--- src/rtl/uno_seq.sv ---
// Command sequencer for one uno PE: streams MAC operand beats or issues Horner steps plus a
// scale/offset step, then captures the PE's registered result into a one-entry output buffer.
module uno_seq #(
  parameter int MAC_BW     = 12,
  parameter int POLY_ORDER = 3,
  parameter int LEN_W      = 8,
  parameter int CADDR_W    = 4
) (
  input  logic                  clk,
  input  logic                  rst,
  input  logic                  cmd_valid,
  output logic                  cmd_ready,
  input  logic [1:0]            cmd_op,
  input  logic [LEN_W-1:0]      cmd_len,
  input  logic [MAC_BW-1:0]     cmd_x,
  input  logic [MAC_BW-1:0]     cmd_y,
  input  logic [2*MAC_BW-1:0]   cmd_z,
  input  logic                  in_valid,
  output logic                  in_ready,
  input  logic [MAC_BW-1:0]     in_x,
  input  logic [MAC_BW-1:0]     in_y,
  output logic [1:0]            pe_op,
  output logic [MAC_BW-1:0]     pe_x,
  output logic [MAC_BW-1:0]     pe_y,
  output logic [2*MAC_BW-1:0]   pe_z,
  output logic [CADDR_W-1:0]    pe_coeff_addr,
  output logic                  pe_first_cycle,
  output logic                  pe_last_cycle,
  output logic                  pe_acc_en,
  input  logic [2*MAC_BW-1:0]   pe_result,
  output logic                  res_valid,
  input  logic                  res_ready,
  output logic [2*MAC_BW-1:0]   res_data,
  output logic                  busy
);

  localparam int RW     = 2 * MAC_BW;
  localparam int KW     = CADDR_W - 2;
  localparam int STEP_W = CADDR_W - 1;
  localparam logic [STEP_W-1:0] LAST_STEP = STEP_W'(POLY_ORDER);

  typedef enum logic [1:0] {S_IDLE, S_MAC_RUN, S_POLY_RUN, S_DRAIN} state_t;

  state_t              r_state;
  state_t              w_next;
  logic [1:0]          r_op;
  logic [LEN_W-1:0]    r_cnt;
  logic [STEP_W-1:0]   r_step;
  logic                r_started;
  logic                r_res_valid;
  logic [RW-1:0]       r_res_data;
  logic [MAC_BW-1:0]   r_x;
  logic [MAC_BW-1:0]   r_y;
  logic [RW-1:0]       r_z;

  logic w_accept;
  logic w_beat;
  logic w_cnt_zero;
  logic w_poly_last;

  // The result buffer may be emptied in the same cycle a new command is taken.
  assign cmd_ready   = (r_state == S_IDLE) & (~r_res_valid | res_ready) & ~rst;
  assign w_accept    = cmd_valid & cmd_ready;
  assign w_cnt_zero  = (r_cnt == '0);
  assign in_ready    = (r_state == S_MAC_RUN) & ~w_cnt_zero;
  assign w_beat      = in_ready & in_valid;
  assign w_poly_last = (r_step == LAST_STEP);
  assign busy        = (r_state != S_IDLE);
  assign res_valid   = r_res_valid;
  assign res_data    = r_res_data;

  always_ff @(posedge clk or posedge rst) begin
    if (rst) begin
      r_state <= S_IDLE;
    end else begin
      r_state <= w_next;
    end
  end

  always_comb begin
    w_next = r_state;
    case (r_state)
      S_IDLE: begin
        if (w_accept) w_next = (cmd_op == 2'b00) ? S_MAC_RUN : S_POLY_RUN;
      end
      S_MAC_RUN: begin
        // A zero-length command still spends one cycle loading z into the PE.
        if (w_cnt_zero || (w_beat && (r_cnt == LEN_W'(1)))) w_next = S_DRAIN;
      end
      S_POLY_RUN: begin
        if (w_poly_last) w_next = S_DRAIN;
      end
      S_DRAIN: begin
        w_next = S_IDLE;
      end
      default: begin
        w_next = S_IDLE;
      end
    endcase
  end

  always_comb begin
    pe_op          = 2'b00;
    pe_x           = '0;
    pe_y           = '0;
    pe_z           = '0;
    pe_coeff_addr  = '0;
    pe_first_cycle = 1'b0;
    pe_last_cycle  = 1'b0;
    pe_acc_en      = 1'b0;
    case (r_state)
      S_MAC_RUN: begin
        pe_op     = r_op;
        pe_x      = w_beat ? in_x : '0;
        pe_y      = w_beat ? in_y : '0;
        // Before the first beat keep reloading z; afterwards idle cycles add zero.
        pe_acc_en = r_started;
        pe_z      = r_started ? '0 : r_z;
      end
      S_POLY_RUN: begin
        pe_op = r_op;
        pe_x  = r_x;
        pe_y  = r_y;
        if (w_poly_last) begin
          pe_last_cycle = 1'b1;
        end else begin
          pe_coeff_addr  = {r_op, r_step[KW-1:0]};
          pe_first_cycle = (r_step == '0);
        end
      end
      S_DRAIN: begin
        pe_op = r_op;
      end
      default: begin
        pe_op = 2'b00;
      end
    endcase
  end

  always_ff @(posedge clk or posedge rst) begin
    if (rst) begin
      r_op      <= 2'b00;
      r_cnt     <= '0;
      r_step    <= '0;
      r_started <= 1'b0;
    end else if (w_accept) begin
      r_op      <= cmd_op;
      r_cnt     <= cmd_len;
      r_step    <= '0;
      r_started <= 1'b0;
    end else begin
      if (w_beat) begin
        r_cnt     <= r_cnt - LEN_W'(1);
        r_started <= 1'b1;
      end
      if ((r_state == S_POLY_RUN) && !w_poly_last) begin
        r_step <= r_step + STEP_W'(1);
      end
    end
  end

  // Operands only matter after an accept, so they carry no reset.
  always_ff @(posedge clk) begin
    if (w_accept) begin
      r_x <= cmd_x;
      r_y <= cmd_y;
      r_z <= cmd_z;
    end
  end

  // Buffer is guaranteed empty in DRAIN because accept waited for it to free up.
  always_ff @(posedge clk or posedge rst) begin
    if (rst) begin
      r_res_valid <= 1'b0;
      r_res_data  <= '0;
    end else if (r_state == S_DRAIN) begin
      r_res_valid <= 1'b1;
      r_res_data  <= pe_result;
    end else if (r_res_valid && res_ready) begin
      r_res_valid <= 1'b0;
    end
  end

endmodule

--- config.mk ---
export PLATFORM = ihp-sg13g2
export DESIGN_NAME = uno_seq
export DESIGN_NICKNAME = d
export VERILOG_FILES = /design/src/rtl/uno_seq.sv
export SDC_FILE = /design/constraint.sdc
export NUM_CORES = 1
export LEC_CHECK = 0
export BUFFER_PORTS_ARGS = -buffer_cell sg13g2_buf_4
export CAP_MARGIN = 10
export CELL_PAD_IN_SITES_DETAIL_PLACEMENT = 1
export CELL_PAD_IN_SITES_GLOBAL_PLACEMENT = 2
export CORE_UTILIZATION = 35
export CTS_BUF_LIST = sg13g2_buf_4 sg13g2_buf_8
export CTS_CLUSTER_DIAMETER = 200
export DETAILED_ROUTE_END_ITERATION = 8
export PLACE_DENSITY = 0.95
export SLEW_MARGIN = 15
export SYNTH_ARGS = -nofsm -noshare
export SYNTH_HDL_FRONTEND = slang
export SYNTH_SLANG_ARGS = --single-unit
--- constraint.sdc ---
create_clock -name clk -period 2.45 [get_ports clk]
set_input_delay 0.245 -clock clk [delete_from_list [all_inputs] [get_ports clk]]
set_output_delay 0.245 -clock clk [all_outputs]
set_load 0.03 [all_outputs]
* Word-level counts from Yosys, hierarchy flattened *
Index checks and enable logic that the tools add are counted.

word-level totals
  output and inout port bits = 85
  word-level logic and storage cells = 71
  flip-flop bits (word level) = 89

operators by class
  equality and inequality tests = 8
  $add $sub $neg = 2
  muxes and demuxes = 27
  bitwise operators = 9
  reductions and logical operators = 15

operator list
  kind                                                                    count
  24-bit 2-to-1 mux                                                       2
  12-bit case mux with 2 select lines                                     2
  12-bit 2-to-1 mux                                                       2
  8-bit 2-to-1 mux                                                        2
  2-bit 2-to-1 mux                                                        5
  1-bit 2-to-1 mux                                                        9
  8-bit by 1-bit equality test with 1-bit output (second input constant)  1
  8-bit logical NOT                                                       1
  4-bit 2-to-1 mux                                                        2
  2-bit case mux with 4 select lines                                      1
  2-bit nonzero test                                                      4
  8-bit by 1-bit subtractor with 8-bit output (second input constant)     1
  3-bit 2-to-1 mux                                                        2
  1-bit AND                                                               5
  2-bit equality test (second input constant)                             2
  2-bit logical NOT                                                       2
  2-bit != test (second input constant)                                   2
  3-bit by 1-bit adder with 3-bit output (second input constant)          1
  3-bit by 2-bit equality test with 1-bit output (second input constant)  1
  1-bit logical AND                                                       3
  3-bit logical NOT                                                       1
  1-bit inverter                                                          3
  3-bit AND reduction                                                     1
  3-bit OR reduction                                                      1
  5 further kinds                                                         5

* Longest topological paths before layout *
Gate-level depths: netlist (run 1).

  depth after elaboration = 8
  gate-level depth with buffers = 7
  depth with buffers taken out = 4

* Worst setup path after synthesis (run 1) *
OpenSTA, ideal clock, no wires.

  kind = register -> register
  start = reg r_state[1]
  end = reg r_cnt[3]
  data arrival time = 1.295 ns
  slack = 1.033 ns
  cell stages (with the launch flop) = 6
  period minus slack after synthesis = 1.417 ns
  required time = 2.328 ns
  buffers on the path = 1
  cells stage by stage = dfrbpq_1 -> or2_1 -> buf_1 -> nor3_1 -> a221oi_1 -> or3_1

between the ends
  word-level cells in the longest chain between the ends = 5

RTL lines
  what                                                           line  RTL
  from (decl)                                                    44    state_t r_state;
  from (signal assigned)                                         76    r_state <= w_next;
  2-bit logical NOT *                                            62    assign cmd_ready = (r_state == S_IDLE) & (~r_res_valid | res_ready) & ~rst;
  1-bit AND * (2 in series)                                      62
  via cmd_ready                                                  12    output logic cmd_ready,
  1-bit AND *                                                    63    assign w_accept = cmd_valid & cmd_ready;
  8-bit 2-to-1 mux / 2-bit nonzero test (equally long branches)  --
  to (signal assigned)                                           148   r_cnt <= cmd_len;
  to (signal assigned)                                           153   r_cnt <= r_cnt - LEN_W'(1);
  to (decl)                                                      47    logic [LEN_W-1:0] r_cnt;

The timed path passes the listed nets; every way through them passes the cells marked *.
A chain may end at the register's enable or synchronous reset.

* Worst setup path after layout (run 1) *
  start = reg r_cnt[2]
  end = out pe_y[2]

between the ends
  word-level cells in the longest chain between the ends = 6

RTL lines
  what                                 line  RTL
  8-bit logical NOT                    64    assign w_cnt_zero = (r_cnt == '0);
  1-bit inverter                       65    assign in_ready = (r_state == S_MAC_RUN) & ~w_cnt_zero;
  1-bit AND                            65
  1-bit AND                            66    assign w_beat = in_ready & in_valid;
  12-bit 2-to-1 mux                    115   pe_y = w_beat ? in_y : '0;
  12-bit case mux with 2 select lines  111   case (r_state)
  to (decl)                            24    output logic [MAC_BW-1:0] pe_y,

No other way between the ends.

==> results of run 1 <==
per-stage QoR:
stage / std cells / cell area, um^2 / power (mW)
after floorplan: 419 / 7873 / 4.443
after global placement: 624 / 10710 / 5.308
after detailed placement: 624 / 10710 / 5.391
after CTS: 648 / 11150 / 6.296
after global routing: 648 / 11150 / 6.517
final: 648 / 11150 / 6.213
power breakdown:
part           switching (mW)  internal (mW)
clock                   0.367          0.514
combinational            1.03           1.08
sequential              0.273           2.94
total                    1.67           4.54
layout by cell type, fill, tap and decap left out, types with 2 or more instances in the layout:
cell,netlist,final
buf_4,0,195
dfrbpq_1,89,89
mux2_1,75,75
tiehi,1,48
inv_1,36,43
and2_1,32,32
o21ai_1,31,31
buf_1,9,29
nand2_1,27,27
buf_8,3,17
nor2_1,12,12
a21oi_1,8,8
nor2b_1,6,6
nor3_1,4,4
or2_1,3,3
or4_1,3,3
nand2b_1,3,3
a22oi_1,3,3
nor4_1,3,3
a221oi_1,3,3
nand3b_1,2,2
and3_1,2,2
nand4_1,2,2
or3_1,2,2
final cells by class:
type,instances,share of cell area [%]
Sequential cell,89,39.09
Timing Repair Buffer,224,27.27
Multi-Input combinational cell,227,24.83
Clock buffer,17,3.595
Tie cell,48,3.123
Inverter,36,1.757
Clock inverter,7,0.3416
cell families after synthesis:
| family | count (synthesis) | synth area share (%) |
|---|---|---|
| AND/OR/NAND/NOR | 105 | 12.62 |
| multiplexers | 75 | 18.07 |
| AO/OA/AOI/OAI | 46 | 5.877 |
| other | 1 | 0.09636 |
| flip-flops | 89 | 57.89 |
| buffers and inverters | 55 | 5.252 |
| XOR/XNOR | 1 | 0.1927 |
worst max path at each step:
stage / slack, ns / to / depth (start not counted)
2_1_floorplan: 1.03 / r_cnt[3] / 5
5_1_grt: 0.27 / pe_x[0] / 7
3_3_place_gp: 0.75 / pe_y[0] / 7
4_1_cts: 0.41 / pe_y[1] / 7
6_report: 0.45 / pe_y[2] / 7
3_5_place_dp: 0.67 / pe_y[1] / 7
sequential cells by signal, summed over array words and instances, names as in the netlist:
register and cells:
r_started 1, r_z 24, r_op 2, res_valid 1
res_data 24, r_x 12, r_step 3, r_state 2
r_cnt 8, r_y 12
metal layers:
layer	up-vias	routed length [um]	global-route usage [%]	share of wire [%]
Metal3	26	7321	10.74	39
Metal2	1508	11280	21.03	60
Metal5	-	0	0	0
Metal4	0	175	0	0.93
Metal1	1827	-	-	-
worst max-delay path, delay by kind of cell (launching register included):
kind	cells	cell delay, ns
AND/OR/NAND/NOR	2	0.41
buffers and inverters	3	0.55
AO/OA/AOI/OAI	2	0.36
flip-flops	1	0.21
==> summary.txt, run 1 <==
outcome: finished, violations left
failing checks: fanout limit
critical path type: flop to output pin
Setup Fix Bufs, Post-CTS: 0
syn avg cell area: 20.25 um^2
I/O pin cnt: 196
PostCTS Resize Cnt: 0
Synth top area share: 57.89%
Die Wd: 181.7 um
via-per-instance ratio: 5.187
PnR worst setup slack: 0.4509 ns
startpoint type of the worst setup path: flop
first-pass GRT wire length: 28.08 mm
Final Util: 53.04%
final setup TNS: 0 ns
slew of the pin with the lowest slew margin: 0.3739 ns
GRT overflow: 0
Rows: 38
YS warnings: 1
DR iter-0 viols: 116
largest net degree at the start of global routing: 17
root buffer cell: buf_8
ratio of cells with drive above 1 in the final layout: 33.02%
HP Class: primary input to flop
vias in the first global route: 3810
CP required: 2.20 ns
Die Footprint: 0.03301 mm^2
total wire length: 18.77 mm
hold path cells: 3
MaxCap Viol Count: 0
Max Fclk: 0.5002 GHz
core area: 0.02103 mm^2
ant diodes: 0
max-fanout violation count: 1
port bufs: 195
area delta synth->final: 48.08%
# hold bufs at CTS: 0
sequential cell area fraction in the yosys report: 57.89%
dominant cell type by area after synthesis: dfrbpq_1
Reg2Reg Depth: 6
peak supply drop: 4810 uV
CTS tree: done
register area: 0.004360 mm^2
Post-Syn Area: 0.007532 mm^2
relative slew slack: 85.09%
Worst Hold Path EP: r_cnt[6]
Worst Setup End Kind: output pin
#FFs+latches synth: 89
cells after synthesis: 372
count leader, synth: dfrbpq_1
CP Cell Sequence: or4_1, nor2b_2, a21o_1, buf_1, buf_1, o21ai_1, buf_4
clock skew: 0.003857 ns
Worst R2R Start: r_state[1]
Clock Path Buffers: 2
vias: 3361
TritonCTS Buffers: 17
CP peak stage delay: 0.27 ns
top cells by count, synth: 89 x dfrbpq_1, 75 x mux2_1, 36 x inv_1
Hold Fails Final Rpt: 0
crit-path max FO: 8
Distinct cells, synth: 30
area of the multi-input gates: 0.002769 mm^2
worst hold start: cmd_len[6]
RSZ-0062 raised after global routing: false
H-tree depth reported by CTS: 4
CTS clk-pin slew, worst paths: 0.03 ns
Pwr Density: 557.0 mW/mm^2
Hold Slack: 0.1841 ns
Initial Util: 35.82%
WP data arrival: 1.75 ns
# Taps: 0
CP startpoint: r_cnt[2]
Final Net Count: 754
# clock sinks: 89
Pleak: 647.2 nW
fill count: 1378
R2R Path End: r_x[7]
Post-route DRC: 0
initial antenna violation count: 0
Final Cycle Share: 81.60%
ANT nets after route: 0
drt wl/cell: 28.97 um
DRT Pass-1 Iters: 4
GRT Util Overall: 7.641%
Worst R2R Setup Slack: 0.79 ns
most used cell, CP: buf_1
CP max-delay cell: or4_1
detailed placement HPWL: 16.03 mm
prevailing post-synth register cell: dfrbpq_1
minimum clock period: 1.999 ns
Die Span Y: 181.7 um
setup violators final: 0
top cells by area, synth: dfrbpq_1 58%, mux2_1 18%, and2_1 3.9%
Setup WS pre-CTS: 0.6656 ns
gpl congestion: 0.5501
max-slew violations: 0
later-pin clock latency in the skew report: 0.23 ns
No activity file was read; power rests on OpenSTA's default activity.
==> inputs of run 2 (changes only) <==
- CORE_UTILIZATION: 35 -> 29
- PLACE_DENSITY: 0.95 -> 0.86
- clock period: 2.45 -> 1.8 ns (I/O delays scaled with it)
==> run 2 against run 1 <==
Against the previous run: sequential share of layout area down 0.51 points; first-iteration DRC count down 7.8%; combinational power increased by 39%; wire length grew 2.6%; critical endpoint is now pe_z[0]; via count rose by 0.74%; register-to-register slack got worse by 0.42 ns; worst setup slack worse by 0.26 ns; the flow still finishes with violations (fanout limit); core utilization is 8.8 points lower.
==> summary.txt, run 2 (synthesis results as in run 1) <==
Net Switching: 2.324 mW
I/O pin cnt: 196
area delta synth->final: 50.04%
Die Wd: 196.2 um
crit-path max FO: 8
R2R Path End: r_y[7]
worst hold start: cmd_len[6]
GRT Util Overall: 6.878%
Buffers & Inverters on Critical Path: 3
DR WL Metal4: 137 um
relative slew slack: 81.99%
port bufs: 195
total chip power: 8.553 mW
Pwr Density: 756.9 mW/mm^2
Initial Util: 29.50%
MaxCap Viol Count: 0
CP Cell Sequence: nor2b_1, inv_1, nor2_2, buf_1, and2_1, buf_4
via-per-instance ratio: 5.162
Final Cycle Share: 89.18%
# hold bufs at CTS: 0
CP peak stage delay: 0.24 ns
TritonCTS Buffers: 17
largest net degree at the start of global routing: 17
first-pass GRT wire length: 29.35 mm
Clock Path Buffers: 2
most common cell after layout, fill and taps aside: buf_4
Clk pwr share: 14.3%
Die Footprint: 0.03848 mm^2
vias in the first global route: 3883
setup violators final: 0
Setup Fix Bufs, Post-CTS: 0
CTS clk-pin slew, worst paths: 0.03 ns
Max Fclk: 0.6230 GHz
minimum clock period: 1.605 ns
total wire length: 19.27 mm
critical path type: flop to output pin
detailed placement HPWL: 16.17 mm
DR iter-0 viols: 107
CTS tree: done
# Taps: 0
# clock sinks: 89
core area: 0.02553 mm^2
ant diodes: 0
ANT nets after route: 0
CP max-delay cell: dfrbpq_1
GRT overflow: 0
initial antenna violation count: 0
DRT Pass-1 Iters: 4
Pleak: 922.8 nW
most frequent cells in the layout: 199 x buf_4, 89 x dfrbpq_1, 75 x mux2_1
root buffer cell: buf_8
Worst R2R Start: r_state[1]
fill count: 1733
HP Class: primary input to flop
combinational power share: 34.4%
ratio of cells with drive above 1 in the final layout: 34.45%
Post-route DRC: 0
Reg2Reg Depth: 5
hold path cells: 3
max-slew violations: 0
peak supply drop: 5899 uV
RSZ-0062 raised after global routing: false
CP required: 1.62 ns
Hold Fails Final Rpt: 0
PostCTS Resize Cnt: 0
final setup TNS: 0 ns
drt wl/cell: 29.37 um
routed wl Metal3: 7.991 mm
Worst path top cell family by delay: simple AND/OR/NAND/NOR gates
Worst Hold Path EP: r_cnt[6]
max-fanout violation count: 1
failing checks: fanout limit
switching portion of total power: 27.17%
Worst R2R Setup Slack: 0.37 ns
vias: 3386
Die Span Y: 196.2 um
startpoint type of the worst setup path: flop
Internal: 6.228 mW
slew of the pin with the lowest slew margin: 0.4515 ns
gpl congestion: 0.5801
WP data arrival: 1.43 ns
sequential power share: 51.3%
Rows: 42
clock skew: 0.004287 ns
later-pin clock latency in the skew report: 0.23 ns
Worst Setup End Kind: output pin
outcome: finished, violations left
Metal2 Wirelength: 11.14 mm
H-tree depth reported by CTS: 4
Final Net Count: 762
-- run 2: how the worst max path moves through the flow --
stage | startpoint | end | cells after the start
floorplan | r_state[1] | r_cnt[3] | 5
global placement | r_state[0] | pe_z[8] | 6
detailed placement | r_state[0] | pe_z[0] | 6
CTS | r_state[0] | pe_z[0] | 6
global route | r_state[0] | pe_z[5] | 6
finish | r_state[0] | pe_z[0] | 6
-- run 2: area by class of cell --
type                    instances  area (um^2)  area share [%]
multi-input cells             227         2774           24.55
tie cells                      48        348.4           3.083
clock buffers                  17        401.0           3.548
clock inverters                 7        38.10          0.3372
inverters                      36        196.0           1.734
flip-flops and latches         89         4360           38.58
repair buffers                232         3182           28.16
-- run 2: power groups by stage --
| stage | Sequential [mW] | Clock [mW] | Combinational (mW) |
|---|---|---|---|
| 6_report | 4.38 | 1.23 | 2.94 |
| 5_1_grt | 4.48 | 1.33 | 3.16 |
| 4_1_cts | 4.40 | 1.26 | 2.99 |
| 3_5_place_dp | 4.42 | 0 | 2.97 |
| 3_3_place_gp | 4.39 | 0 | 2.91 |
| 2_1_floorplan | 4.54 | 0 | 1.51 |
-- run 2: per-layer routing --
layer   vias to the layer above  global-route usage [%]  part of all wire, %
Metal2                     1527                   18.19                   58
Metal5                        -                       0                    0
Metal1                     1841                       -                    -
Metal4                        0                       0                 0.71
Metal3                       18                   10.21                   41
-- run 2: worst min-delay path, cell delays in order --
cell and delay, ns:
buf_4 0.06, inv_1 0.03, a21oi_1 0.04
-- run 2: per-stage QoR --
step                      setup slack [ns]  utilization, %  cell area, um^2  instances  hold WS [ns]
after global placement              0.3466           42.52            10850        632        0.2816
after detailed placement            0.2870           42.52            10850        632        0.2842
final                               0.1948           44.26            11300        656        0.1127
after CTS                          0.01590           44.24            11290        656       0.09631
after global routing               0.02668           44.26            11300        656       0.09524
after floorplan                     0.3830               -             7873        419        0.2677
==> inputs of run 3 (changes only) <==
- REMOVE_ABC_BUFFERS: not set -> 1
==> run 3 against run 2 <==
Against the previous run: the run still ends with fanout limit unresolved; critical path type unchanged; design area down 0.32%; clock power about the same; first-iteration DRC count down 40%; clock-buffer cell count unchanged; via count down 0.24%.
==> summary.txt, run 3 (synthesis results as in run 1) <==
Hold Fails Final Rpt: 0
most common cell after layout, fill and taps aside: buf_4
minimum clock period: 1.601 ns
relative slew slack: 86.75%
port bufs: 195
Net Switching: 2.328 mW
sequential power share: 51.3%
Initial Util: 29.50%
ANT nets after route: 0
startpoint type of the worst setup path: flop
Hold Slack: 0.1073 ns
Setup WS pre-CTS: 0.2659 ns
Post-route DRC: 0
post-route non-filler standard cell count: 655
vias in the first global route: 3848
total wire length: 19.27 mm
clock skew: 0.003582 ns
Die Wd: 196.2 um
Die Footprint: 0.03848 mm^2
MaxCap Viol Count: 0
Pleak: 926.8 nW
Worst R2R Start: r_state[1]
placed instance count: 631
RSZ-0062 raised after global routing: false
Pwr Density: 759.1 mW/mm^2
crit-path max FO: 8
detailed placement HPWL: 16.04 mm
Max Fclk: 0.6247 GHz
Clk pwr share: 14.2%
Clock Path Buffers: 2
most frequent cells in the layout: 195 x buf_4, 89 x dfrbpq_1, 75 x mux2_1
Final Cycle Share: 88.93%
Internal: 6.220 mW
CP peak stage delay: 0.26 ns
area delta synth->final: 49.55%
drt wl/cell: 29.42 um
Buffers & Inverters on Critical Path: 2
CTS tree: done
max-fanout violation count: 1
worst hold start: cmd_len[7]
max-slew violations: 0
# hold bufs at CTS: 0
setup violators final: 0
later-pin clock latency in the skew report: 0.23 ns
initial antenna violation count: 0
outcome: finished, violations left
switching portion of total power: 27.23%
GRT Util Overall: 6.777%
root buffer cell: buf_8
Rows: 42
peak supply drop: 15730 uV
critical path type: flop to output pin
ratio of cells with drive above 1 in the final layout: 35.11%
combinational power share: 34.5%
GRT overflow: 0
via-per-instance ratio: 5.157
ant diodes: 0
core area: 0.02553 mm^2
CP max-delay cell: or4_1
DRT Pass-1 Iters: 4
vias: 3378
HP Class: primary input to flop
# Taps: 0
Die Span Y: 196.2 um
DR iter-0 viols: 64
CP required: 1.62 ns
final instance area: 0.01126 mm^2
Final Net Count: 761
CTS clk-pin slew, worst paths: 0.03 ns
WP data arrival: 1.42 ns
first-pass GRT wire length: 28.90 mm
gpl congestion: 0.5688
CP Cell Sequence: or4_1, nor2b_2, a21o_2, buf_2, o21ai_1, buf_4
failing checks: fanout limit
largest net degree at the start of global routing: 17
Worst Setup End Kind: output pin
Placed Area: 0.01082 mm^2
slew of the pin with the lowest slew margin: 0.3323 ns
H-tree depth reported by CTS: 4
final setup TNS: 0 ns
I/O pin cnt: 196
# clock sinks: 89
PnR worst setup slack: 0.1992 ns
Worst path top cell family by delay: simple AND/OR/NAND/NOR gates
CP startpoint: r_cnt[2]
TritonCTS Buffers: 17
-- run 3: changes by cell type in the layout (fill, tap and decap cells not counted) --
cell and delta:
buf_8 -1, buf_1 -5, buf_2 +9, buf_4 -4
-- run 3: final cells by class --
type / instances / area [um^2]
clock buffer: 17 / 401.0
inverter: 36 / 196.0
fill: 1717 / 14260
timing repair buffer: 231 / 3146
tie: 48 / 348.4
clock inverter: 7 / 38.10
sequential: 89 / 4360
multi-input combinational: 227 / 2774
-- run 3: worst min-delay path: cells and delay by family --
kind / cells / cell delay, ns
buffers and inverters: 1 / 0.06
AOI/OAI and AO/OA: 1 / 0.04
and+or+nand+nor: 1 / 0.03
-- run 3: repair_timing --
action,CTS,global route
setup buffers,0,0
pin swaps,0,0
setup endpoints to repair,1,13
hold endpoints to repair,0,0
resized for setup,1,2
-- run 3: power by group through the flow --
stage / combinational (mW) / clock (mW) / sequential [mW]
global route: 3.17 / 1.33 / 4.48
floorplan: 1.52 / 0 / 4.54
CTS: 2.99 / 1.26 / 4.41
global placement: 2.92 / 0 / 4.39
detailed placement: 2.96 / 0 / 4.43
finish: 2.95 / 1.21 / 4.39
-- run 3: path summary, 6_finish.rpt --
check | to | slack (ns) | depth (start not counted)
worst max-delay path | pe_y[7] | 0.20 | 6
worst min-delay path | r_cnt[7] | 0.11 | 3
worst max register to register | r_y[11] | 0.41 | 5
worst min register to register | r_step[2] | 0.30 | 1
max in group asynchronous | res_data[15] | 1.00 | 4
min in group asynchronous | r_cnt[1] | 0.34 | 2
-- run 3: per-layer routing --
| layer | vias up | global-route usage, % | wire, um | part of all wire, % |
|---|---|---|---|---|
| Metal5 | - | 0 | 0 | 0 |
| Metal4 | 0 | 0 | 56 | 0.29 |
| Metal3 | 15 | 12.12 | 9455 | 49 |
| Metal2 | 1533 | 15.26 | 9762 | 51 |
| Metal1 | 1830 | - | - | - |
-- run 3: per-stage QoR --
step / utilization (%) / power [mW]
2_1_floorplan: - / 6.058
3_3_place_gp: 42.37 / 7.305
3_5_place_dp: 42.37 / 7.393
4_1_cts: 44.11 / 8.656
5_1_grt: 44.12 / 8.972
6_report: 44.12 / 8.550
